==> src/rtl/seg2hex_scan.sv <==
// Snoops a scanned, multiplexed 7-segment display bus and reassembles the hex
// digits being shown into a full frame, flagging illegal patterns per digit.
module seg2hex_scan #(
    parameter int NDIG   = 4,
    parameter int STABLE = 4
) (
    input  logic              clk,
    input  logic              rst_n,
    input  logic [7:0]        seg_d,
    input  logic [NDIG-1:0]   seg_com,
    output logic [4*NDIG-1:0] hex_out,
    output logic [NDIG-1:0]   dp_out,
    output logic [NDIG-1:0]   err_out,
    output logic              frame_valid,
    output logic              com_err
);
    localparam int CW = $clog2(STABLE + 1);
    localparam logic [CW-1:0] CNT_MAX = CW'(STABLE);
    localparam logic [CW-1:0] CNT_CAP = CW'(STABLE - 1);

    // Returns {illegal, nibble}; illegal patterns decode to nibble 0.
    function automatic logic [4:0] decodeSeg(input logic [6:0] s);
        logic [4:0] r;
        case (s)
            7'h3f:   r = 5'h00;
            7'h06:   r = 5'h01;
            7'h5b:   r = 5'h02;
            7'h4f:   r = 5'h03;
            7'h66:   r = 5'h04;
            7'h6d:   r = 5'h05;
            7'h7d:   r = 5'h06;
            7'h27:   r = 5'h07;
            7'h7f:   r = 5'h08;
            7'h6f:   r = 5'h09;
            7'h5f:   r = 5'h0a;
            7'h7c:   r = 5'h0b;
            7'h58:   r = 5'h0c;
            7'h5e:   r = 5'h0d;
            7'h7b:   r = 5'h0e;
            7'h71:   r = 5'h0f;
            default: r = 5'h10;
        endcase
        return r;
    endfunction

    logic [7:0]        rSeg_q, rSeg_d;
    logic [NDIG-1:0]   rCom_q, rCom_d;
    logic [CW-1:0]     cnt_q, cnt_d;
    logic [NDIG-1:0]   mask_q, mask_d;
    logic [4*NDIG-1:0] slotHex_q, slotHex_d;
    logic [NDIG-1:0]   slotDp_q, slotDp_d;
    logic [NDIG-1:0]   slotErr_q, slotErr_d;
    logic [4*NDIG-1:0] hex_q, hex_d;
    logic [NDIG-1:0]   dp_q, dp_d;
    logic [NDIG-1:0]   err_q, err_d;
    logic              frameValid_q, frameValid_d;
    logic              comErr_q, comErr_d;

    logic       sameIn;
    logic       stableEdge;
    logic       oneHot;
    logic [4:0] dec;

    assign sameIn     = (seg_d == rSeg_q) && (seg_com == rCom_q);
    assign stableEdge = sameIn && (cnt_q == CNT_CAP);
    assign oneHot     = (rCom_q != '0) && ((rCom_q & (rCom_q - NDIG'(1))) == '0);
    assign dec        = decodeSeg(rSeg_q[6:0]);

    // Capture fires once per dwell: the counter passes STABLE-1 only once
    // before saturating, so a long dwell cannot write its slot again.
    always_comb begin
        rSeg_d       = rSeg_q;
        rCom_d       = rCom_q;
        cnt_d        = cnt_q;
        mask_d       = mask_q;
        slotHex_d    = slotHex_q;
        slotDp_d     = slotDp_q;
        slotErr_d    = slotErr_q;
        hex_d        = hex_q;
        dp_d         = dp_q;
        err_d        = err_q;
        frameValid_d = 1'b0;
        comErr_d     = 1'b0;

        if (!sameIn) begin
            rSeg_d = seg_d;
            rCom_d = seg_com;
            cnt_d  = '0;
        end else if (cnt_q != CNT_MAX) begin
            cnt_d = cnt_q + CW'(1);
        end

        if (stableEdge) begin
            if (oneHot) begin
                for (int k = 0; k < NDIG; k++) begin
                    if (rCom_q[k]) begin
                        slotHex_d[4*k +: 4] = dec[3:0];
                        slotDp_d[k]         = rSeg_q[7];
                        slotErr_d[k]        = dec[4];
                    end
                end
                mask_d = mask_q | rCom_q;
                if (&mask_d) begin
                    hex_d        = slotHex_d;
                    dp_d         = slotDp_d;
                    err_d        = slotErr_d;
                    frameValid_d = 1'b1;
                    mask_d       = '0;
                end
            end else if (rCom_q != '0) begin
                comErr_d = 1'b1;
            end
        end
    end

    always_ff @(posedge clk or negedge rst_n) begin
        if (!rst_n) begin
            rSeg_q       <= '0;
            rCom_q       <= '0;
            cnt_q        <= '0;
            mask_q       <= '0;
            slotHex_q    <= '0;
            slotDp_q     <= '0;
            slotErr_q    <= '0;
            hex_q        <= '0;
            dp_q         <= '0;
            err_q        <= '0;
            frameValid_q <= 1'b0;
            comErr_q     <= 1'b0;
        end else begin
            rSeg_q       <= rSeg_d;
            rCom_q       <= rCom_d;
            cnt_q        <= cnt_d;
            mask_q       <= mask_d;
            slotHex_q    <= slotHex_d;
            slotDp_q     <= slotDp_d;
            slotErr_q    <= slotErr_d;
            hex_q        <= hex_d;
            dp_q         <= dp_d;
            err_q        <= err_d;
            frameValid_q <= frameValid_d;
            comErr_q     <= comErr_d;
        end
    end

    assign hex_out     = hex_q;
    assign dp_out      = dp_q;
    assign err_out     = err_q;
    assign frame_valid = frameValid_q;
    assign com_err     = comErr_q;

endmodule

==> config.mk <==
export PLATFORM = asap7
export DESIGN_NAME = seg2hex_scan
export DESIGN_NICKNAME = d
export VERILOG_FILES = /design/src/rtl/seg2hex_scan.sv
export SDC_FILE = /design/constraint.sdc
export NUM_CORES = 1
export LEC_CHECK = 0
export BUFFER_PORTS_ARGS = -buffer_cell BUFx2_ASAP7_75t_R
export CORE_MARGIN = 0.75
export CORE_UTILIZATION = 60
export CORNER = BC
export DETAILED_ROUTE_END_ITERATION = 7
export PLACE_DENSITY = 0.8
export SETUP_SLACK_MARGIN = 5.0
export SYNTH_ARGS = -nofsm -noshare
export SYNTH_HDL_FRONTEND = slang
export SYNTH_SLANG_ARGS = --single-unit
==> constraint.sdc <==
# times in ps, capacitances in fF
create_clock -name clk -period 500 [get_ports clk]
set_input_delay 25 -clock clk [delete_from_list [all_inputs] [get_ports clk]]
set_output_delay 25 -clock clk [all_outputs]
set_load 0.5 [all_outputs]
==> summary by stage, run 1 <==
Clocking
CTS built an H-tree with a depth of 3. The clock tree from TritonCTS is built. The clock-pin slew reported for the worst setup and hold paths after clock tree synthesis is 29 ps. The number of buffers created by CTS is 9. The buffer type at the clock tree root is BUFx2_ASAP7_75t_R. The latest clock arrival within the worst-skew pair is 47 ps.

CTS saw 69 sinks. No sink is reached through more buffers than the 2 on the longest clock path.

Global route
The maximum number of pins on one net before global-route repair is 70. After global routing, the most crowded layer is M2. For this run the aggregate overflow at the end of global routing stands at 0. The M3 routing resource usage after global routing is between 20% and 30%. The via count of the first global-routing pass is 3848.

The global-route usage over all layers is roughly 11%. The first global-routing pass estimated 1922 um of wire. The fraction of M2 tracks used by global routing is 26.86%. The M4 usage in global routing is 2.392%.

Route
The via density per instance is 7.225. The total detailed-routing wirelength is 1174 um. The total M3 wirelength after detailed routing is 602 um. The wire length on M4 is 160 um.

After detailed routing, the average wire length per cell comes to 1.957 um. The M2 routed wirelength after detailed routing is roughly 390 um. The detailed router placed around 4300 vias in this run. The number of detailed-route iterations in the first pass is 6. The count of unresolved DRC violations after routing is 0. The final antenna-violating net count is 0.

The count of routing violations after the opening detailed-route iteration is 176.

Logic synthesis
The mean area per synthesized cell is between 0.1 and 0.15 um2. The cell area that synthesis handed to floorplanning was 60.35 um2. Synthesis produced a netlist whose cell count is 420.

Synthesis inferred around 70 register bits. For this run, the number of Yosys warnings is 1. The fraction of post-synthesis cell area in the top cell type by area is between 40% and 50%.

The biggest area contributor in the post-synthesis netlist is DFFASRHQNx1_ASAP7_75t_R. The number of distinct standard cells referenced by the synthesized netlist is 36. By area the synthesized netlist is led by DFFASRHQNx1_ASAP7_75t_R 43%, OA21x2_ASAP7_75t_R 5.9%, NAND2x1_ASAP7_75t_R 3.9%. Summing the sequential cell areas from Yosys gives a little over two fifths of the chip area.

STA
Setup violations remaining at the end of the flow were counted as 0. The slew of the pin with the lowest slew margin is ~240 ps. Static timing analysis puts the maximum clock frequency at 3465 MHz.

The max-slew violation count is 0. The hold violation total from the final report is 0. Dividing the final minimum period by the clock period gives roughly 58%. The clock skew is 5.307 ps. Counting I/O delays and the setup requirement, the final critical path takes 288.6 ps. Measured against its own limit, the worst slew margin works out to 24.27%. Adding up every negative setup slack in the final design gives 0 ps.

Setup repair after global routing left no endpoint under its margin.

Die
After floorplanning, the core was divided into 36 placement rows. Measured along the x axis, the die boundary spans 11.53 um. The die height is around 12 um. The area of the die is roughly 130 um2. The count of boundary I/O pins is 40. Once the floorplan was initialized, standard cells occupied 62.15% of the core. The floorplan core area is between 90 and 100 um2.

Cells and area
The total of fill cells in the finished design is 496. The share of cells above drive strength 1 is 33.52%. The final net count is 537.

From synthesis to final layout, the design area changed by 13.58%. 0 antenna diodes ended up in the layout.

Setup path
The endpoint identified for the worst register-to-register timing path is hex_out[5]$_DFFE_PN0P_. The startpoint type of the worst setup path is a flip-flop. The sort of element at the end of the critical path is a flip-flop.

The first element of the critical path is rCom_q[3]$_DFFE_PN0N_. For the worst setup path, the data arrival time is 321 ps. The critical path is of the flip-flop to flip-flop type. In this run the worst path has a maximum fanout of 16. The length in cells of the worst reg-to-reg path is 5. The end point of the critical path is hex_out[5]$_DFFE_PN0P_. In this run the critical register-to-register path is launched from rCom_q[3]$_DFFE_PN0N_. The required time at the endpoint of the critical path is 532 ps. Setup slack on the worst reg-to-reg path comes out at about 210 ps.

Job
The number of max-cap violations is 0.

Power
The final total power is 0.3744 mW. For this design the ratio of total power to cell area is 5463 nW/um2. VDD sags by at most 2.063 mV.

Summed over all cells, the static leakage comes to between 30 and 40 nW.

Placement
At the end of routability-driven placement, the weighted congestion stood at 0.6061. The HPWL after detailed placement is 831.9 um. The number of I/O port buffers is 39.

Status
The run finished with clean final reports.

Worst hold path
The type of the most critical hold path is input port to flip-flop.
==> routing by layer <==
layer	up-vias	share of wire [%]
M1	1588	-
M2	2323	33
M3	392	51
M4	32	14
M5	0	1.6
M6	0	0
M7	-	0
==> cell usage after synthesis (all sizes together) <==
cell,instances
AND2,13
XNOR2,14
OA21,35
TIEHI,1
OR2,2
BUF,39
AOI21,7
AO32,5
NAND3,1
NOR2,12
AO21,17
AND3,12
OR3,22
OA211,12
OR5,9
AND4,13
XOR2,14
INV,49
AND5,9
DFFASRHQN,69
OR4,15
OAI22,4
NAND2,27
OAI21,5
NOR3,2
AOI211,2
AO22,10
==> logic make-up after synthesis <==
group           count (synthesis)  share of synthesized area (%)
buf+inv                        88                          9.084
other cells                     1                        0.07248
flops                          69                          43.34
simple gates                  137                          22.11
compound gates                 97                          17.85
xor+xnor                       28                          7.538
==> per-stage QoR <==
step,worst slack (ps),cells,util [%],hold WS (ps),area (um2)
6_report,211.4,600,70.59,2.697,68.54
5_1_grt,204.3,600,70.59,0.4212,68.54
4_1_cts,214.5,600,70.59,1.510,68.54
3_5_place_dp,218.3,560,66.91,29.81,64.97
3_3_place_gp,223.6,560,66.91,29.74,64.97
2_1_floorplan,283.7,488,-,8.097,63.32
==> sequential cells by signal (all words and copies together), names as in the netlist, 3 cells and up <==
register,cells
err_out,4
mask_q,4
slotDp_q,4
slotHex_q,16
dp_out,4
rCom_q,4
slotErr_q,4
rSeg_q,8
hex_out,16
cnt_q,3
==> critical path, cell delays in order, from the launching register on <==
cell and delay, ps:
DFFASRHQNx1_ASAP7_75t_R 86, XNOR2x1_ASAP7_75t_R 30, OR4x1_ASAP7_75t_R 28, OR4x1_ASAP7_75t_R 47
OR4x1_ASAP7_75t_R 61, OAI21x1_ASAP7_75t_R 19
==> layout make-up <==
cell class / instances / area, um2 / share of cell area, %
clock inverters: 1 / 0.08748 / 0.1276
tie cells: 69 / 3.018 / 4.403
inverters: 49 / 2.187 / 3.191
flip-flops and latches: 69 / 26.16 / 38.16
repair buffers: 63 / 4.593 / 6.701
clock buffers: 15 / 1.735 / 2.531
multi-input cells: 262 / 28.66 / 41.82
well taps: 72 / 2.100 / 3.063
==> repair_timing <==
item | 4_1_cts | 5_1_grt
endpoints found under the hold margin | 12 | 0
hold buffers | 24 | 0
setup buffers | 0 | 0
resized for setup | 0 | 0
==> worst min path at each step <==
| stage | slack [ps] | start | cells after the start | end |
|---|---|---|---|---|
| 6_report | 3 | seg_com[0] | 3 | rCom_q[0]$_DFFE_PN0N_ |
| 5_1_grt | 0.4 | seg_com[0] | 3 | rCom_q[0]$_DFFE_PN0N_ |
| 4_1_cts | 2 | seg_d[7] | 3 | rSeg_q[7]$_DFFE_PN0N_ |
| 3_5_place_dp | 30 | seg_d[5] | 1 | rSeg_q[5]$_DFFE_PN0N_ |
| 3_3_place_gp | 30 | seg_d[5] | 1 | rSeg_q[5]$_DFFE_PN0N_ |
| 2_1_floorplan | 8 | rst_n | 0 | cnt_q[0]$_DFFE_PN0P_ |
==> where the power goes <==
| group | leakage [nW] | internal [mW] | total (mW) | switching [mW] |
|---|---|---|---|---|
| combinational | 30.3 | 0.0252 | 0.0554 | 0.0302 |
| sequential | 8.08 | 0.153 | 0.160 | 0.00769 |
| clock | 1.46 | 0.0840 | 0.159 | 0.0747 |
| total | 39.9 | 0.262 | 0.374 | 0.113 |
==> placed cells by master (no fill, tap or decap), drive strengths merged <==
master	instances
AO21	17
NAND3	1
NOR3	2
OAI21	5
BUF	78
XOR2	14
AND4	13
OAI22	4
OR3	22
AND5	9
TIEHI	69
AND2	13
AO32	5
INV	50
XNOR2	14
NOR2	12
NAND2	27
OR5	9
DFFASRHQN	69
AOI211	2
OR4	15
OA21	35
OA211	12
AND3	12
AOI21	7
OR2	2
AO22	10
(Power assumes the default switching activity.)
==> run 2: changes to the inputs <==
ABC_AREA = 1   (was unset)
CORE_UTILIZATION = 54   (was 60)
PLACE_DENSITY = 0.76   (was 0.8)
clock period = 250 ps   (was 500 ps; I/O delays follow)
==> summary by stage, run 2 <==
Global route
The global-route usage over all layers is 9.565% (was 11.04%). The via count of the first global-routing pass was 3944 (was 3848). The maximum number of pins on one net before global-route repair is 36 (was 70). The first-pass GRT wire length is 1820 um (was 1922 um).

The aggregate global routing overflow was 0 (unchanged).

Route
The wire length on M4 came to 87 um (was 160 um). The via density per instance was 5.994 (was 7.225). The highest layer used for signal routing is M5 (unchanged). The number of detailed-route iterations in the first pass is 2 (was 6). The count of routing violations after the opening detailed-route iteration is 25 (was 176). The total M3 wirelength after detailed routing is 599 um (was 602 um). The total detailed-routing wirelength is 1087 um (was 1174 um).

The count of unresolved DRC violations after routing is 0 (unchanged). The final antenna-violating net count is 0 (unchanged). The vias after detailed routing is 4136 (was 4335).

The M2 routed wirelength after detailed routing came to 381 um (was 393 um). The routed length per instance came to 1.575 um (was 1.957 um).

Setup path
The length in cells of the worst reg-to-reg path is 9 (was 5). The cell with the largest stage delay on the worst path is DFFASRHQNx1_ASAP7_75t_R (unchanged). The minimum setup slack among reg-to-reg paths is 20 ps (was 211 ps). The arrival time of data at the critical path endpoint was 263 ps (was 321 ps).

The capture instance of the worst register-to-register path is slotHex_q[8]$_DFFE_PN0P_ (was hex_out[5]$_DFFE_PN0P_). The critical path start-end classification is flip-flop to flip-flop (unchanged). Critical path, cell by cell: XOR2x2 -> NAND2x1 -> NOR2x1 -> NAND2x1 -> NOR2x2 -> NAND3x2 -> BUFx6f -> NAND2x1 -> OAI21x1 (was XNOR2x1 -> OR4x1 -> OR4x1 -> OR4x1 -> OAI21x1). The startpoint of the worst-slack reg-to-reg timing path is rSeg_q[3]$_DFFE_PN0N_ (was rCom_q[3]$_DFFE_PN0N_). The startpoint type of the worst setup path is a flip-flop (unchanged). The dominant cell type by count on the critical path is NAND2x1_ASAP7_75t_R (was OR4x1_ASAP7_75t_R). The sort of element at the end of the critical path is a flip-flop (unchanged). The peak fanout along the critical path was 23 (was 16). The required time at the endpoint of the critical path came to 283 ps (was 532 ps). The delay of the slowest critical-path stage is 61 ps (was 86 ps).

Power
The combinational group share of total power was 17.2% (was 14.8%). The relative contribution of sequential cells to total power is 38.5% (was 42.8%). The internal power is 0.4453 mW (was 0.2618 mW). The switching fraction of total power was 33.37% (was 30.07%). The leakage power figure is 38.88 nW (was 39.88 nW). The power density over the cells is 9050 nW/um2 (was 5463 nW/um2). The switching component of the power is 0.2230 mW (was 0.1126 mW). The clock power share is 44.3% (was 42.4%). The maximum vdd drop is 4.853 mV (was 2.063 mV).

STA
The setup total negative slack is 0 ps (unchanged). The number of setup violations in the final report is 0 (unchanged). Setup repair after global routing missed its margin: no (unchanged). The worst slew margin relative to its limit is 72.33% (was 24.27%). The hold violation total from the final report came to 0 (unchanged). The post-route minimum period is 229.8 ps (was 288.6 ps).

The max-slew violation count is 0 (unchanged). The clock skew is 4.668 ps (was 5.307 ps). The part of the cycle the worst path needs came to 91.90% (was 57.71%). The final hold slack is 5.351 ps (was 2.697 ps). The slew of the pin with the lowest slew margin is 88.53 ps (was 242.3 ps). The peak clock frequency supported by timing is 4352 MHz (was 3465 MHz).

Placement
The detailed placement HPWL came to 773.9 um (was 831.9 um). The global placement routability congestion was 0.5689 (was 0.6061). The number of I/O port buffers is 39 (unchanged).

Logic synthesis
The most instantiated flip-flop cell in the synthesis netlist is DFFASRHQNx1_ASAP7_75t_R (unchanged). The number of distinct standard cells referenced by the synthesized netlist is 25 (was 36). The largest area contributor in the synthesized netlist is DFFASRHQNx1_ASAP7_75t_R (unchanged). The register area share after synthesis is 43.18% (was 43.34%).

The number of instances in the synthesized netlist came to 447 (was 420). Ranking of synthesized cells by area: DFFASRHQNx1_ASAP7_75t_R 43%, OAI21x1_ASAP7_75t_R 15%, NAND2x1_ASAP7_75t_R 9.7% (was DFFASRHQNx1_ASAP7_75t_R 43%, OA21x2_ASAP7_75t_R 5.9%, NAND2x1_ASAP7_75t_R 3.9%). The mean area per synthesized cell is 0.1355 um2 (was 0.1437 um2). The count of warnings emitted by yosys was 1 (unchanged). The synthesized flop and latch total came to 69 (unchanged). The fraction of post-synthesis cell area in the top cell type by area was 43.18% (was 43.34%). The cell area after synthesis is 60.58 um2 (was 60.35 um2). The async set or reset register ratio after synthesis came to 100.0% (unchanged). Leading post-synthesis cells by instance count: 80 x OAI21x1_ASAP7_75t_R, 72 x INVx1_ASAP7_75t_R, 69 x DFFASRHQNx1_ASAP7_75t_R (was 69 x DFFASRHQNx1_ASAP7_75t_R, 46 x INVx1_ASAP7_75t_R, 35 x OA21x2_ASAP7_75t_R). The library cell with the highest instance count after synthesis was OAI21x1_ASAP7_75t_R (was DFFASRHQNx1_ASAP7_75t_R).

Die
The cell row count is 39 (was 36). The area of the die is 146.2 um2 (was 132.9 um2). The count of boundary I/O pins is 40 (unchanged).

The horizontal die dimension is 12.09 um (was 11.53 um). The die height came to 12.09 um (was 11.53 um). The floorplan core area is 111.5 um2 (was 97.10 um2). The effective utilization at floorplan is 54.36% (was 62.15%).

Cells and area
The number of antenna repair diodes is 0 (unchanged). Most used cells in the layout excluding fill and tap cells: 101 x BUFx2_ASAP7_75t_R, 80 x OAI21x1_ASAP7_75t_R, 72 x INVx1_ASAP7_75t_R, 69 x DFFASRHQNx1_ASAP7_75t_R, 69 x TIEHIx1_ASAP7_75t_R (was 74 x BUFx2_ASAP7_75t_R, 69 x DFFASRHQNx1_ASAP7_75t_R, 69 x TIEHIx1_ASAP7_75t_R, 46 x INVx1_ASAP7_75t_R, 35 x OA21x2_ASAP7_75t_R). The commonest non-fill, non-tap cell in the layout is BUFx2_ASAP7_75t_R (unchanged). The final standard cell utilization of the core is 66.26% (was 70.59%). The share of cells above drive strength 1 was 27.61% (was 33.52%).

The growth of design area from synthesis to finish is 21.90% (was 13.58%). The final net count is 621 (was 537).

Clocking
The number of buffers added to fix hold violations after cts was 52 (was 24). The clock sink count is 69 (unchanged). The clock-pin slew reported for the worst setup and hold paths after clock tree synthesis is 27 ps (was 29 ps). The number of gates given a new drive strength after cts is 0 (unchanged).

The latest clock arrival within the worst-skew pair came to 47 ps (about the same). The number of buffers created by CTS came to 9 (unchanged). The number of buffers on the longest clock path came to 2 (unchanged). The buffer type at the clock tree root is BUFx2_ASAP7_75t_R (unchanged). The post-CTS setup repair buffer count is 0 (unchanged).

The H-tree depth is 3 (unchanged). The clock tree from TritonCTS is built (unchanged).

Job
The number of max-cap violations came to 0 (unchanged).

Status
Result of the run: finished, final reports clean (unchanged).

Worst hold path
The type of the most critical hold path was input port to asynchronous set/reset pin (was input port to flip-flop).
==> run 2: changes by cell type in the layout (fill, tap and decap cells not counted), sizes merged, moves of 28 or more <==
cell   previous run  this run
BUF              78       126
INV              50        78
NAND2            27        69
NOR2             12        42
OA21             35         0
OAI21             5        80
==> run 2: per-stage QoR <==
stage	cells	cell area (um2)	setup slack (ps)	total power, mW
2_1_floorplan	515	63.55	29.37	0.3427
3_3_place_gp	622	68.37	30.99	0.3606
3_5_place_dp	622	68.37	27.78	0.3616
4_1_cts	690	73.85	21.87	0.6698
5_1_grt	690	73.85	12.32	0.6903
6_report	690	73.85	20.24	0.6683
==> run 2: power groups by stage <==
stage                     clock [mW]  combinational, mW  sequential [mW]
after global routing           0.312              0.121            0.258
after global placement             0             0.0952            0.265
final                          0.296              0.115            0.257
after detailed placement           0             0.0961            0.266
after CTS                      0.299              0.114            0.257
after floorplan                    0             0.0803            0.262
==> run 2: metal layers <==
layer	up-vias	GRT usage [%]
M4	23	2.541
M2	2321	20.65
M7	-	0
M1	1621	-
M3	171	21.06
M5	0	2.297
M6	0	0
==> run 2: cell type report <==
type                       instances  area [um2]
clock buffer                      14       1.545
clock inverter                     2      0.1458
fill                             580       37.60
inverter                          76       3.383
multi-input combinational        270       28.45
sequential                        69       26.16
tap                               78       2.274
tie                               69       3.018
timing repair buffer             112       8.879
==> run 2: worst max-delay path: cells and delay by family (launching register included) <==
kind            cells  cell delay (ps)
simple gates        6               79
flops               1               61
compound gates      1                7
buf+inv             1               27
xor+xnor            1               30
==> run 2: kinds of logic (layout without fill, tap and decap cells) <==
logic type	Yosys count	in the layout	share of synthesized area, %
buffers and inverters	107	204	10.01
AND/OR/NAND/NOR	147	147	22.55
other	1	69	0.07220
AO/OA/AOI/OAI	110	110	20.75
XOR/XNOR	13	13	3.442
flip-flops	69	69	43.18
==> run 2: how the worst max path moves through the flow <==
| stage | from | end | slack (ps) | depth (start not counted) |
|---|---|---|---|---|
| after detailed placement | rSeg_q[3]$_DFFE_PN0N_ | err_out[1]$_DFFE_PN0P_ | 28 | 10 |
| after CTS | rSeg_q[3]$_DFFE_PN0N_ | err_out[1]$_DFFE_PN0P_ | 22 | 10 |
| after floorplan | rSeg_q[3]$_DFFE_PN0N_ | slotHex_q[10]$_DFFE_PN0P_ | 29 | 9 |
| final | rSeg_q[3]$_DFFE_PN0N_ | slotHex_q[8]$_DFFE_PN0P_ | 20 | 9 |
| after global routing | rSeg_q[3]$_DFFE_PN0N_ | err_out[1]$_DFFE_PN0P_ | 12 | 10 |
| after global placement | rCom_q[1]$_DFFE_PN0N_ | hex_out[6]$_DFFE_PN0P_ | 31 | 9 |
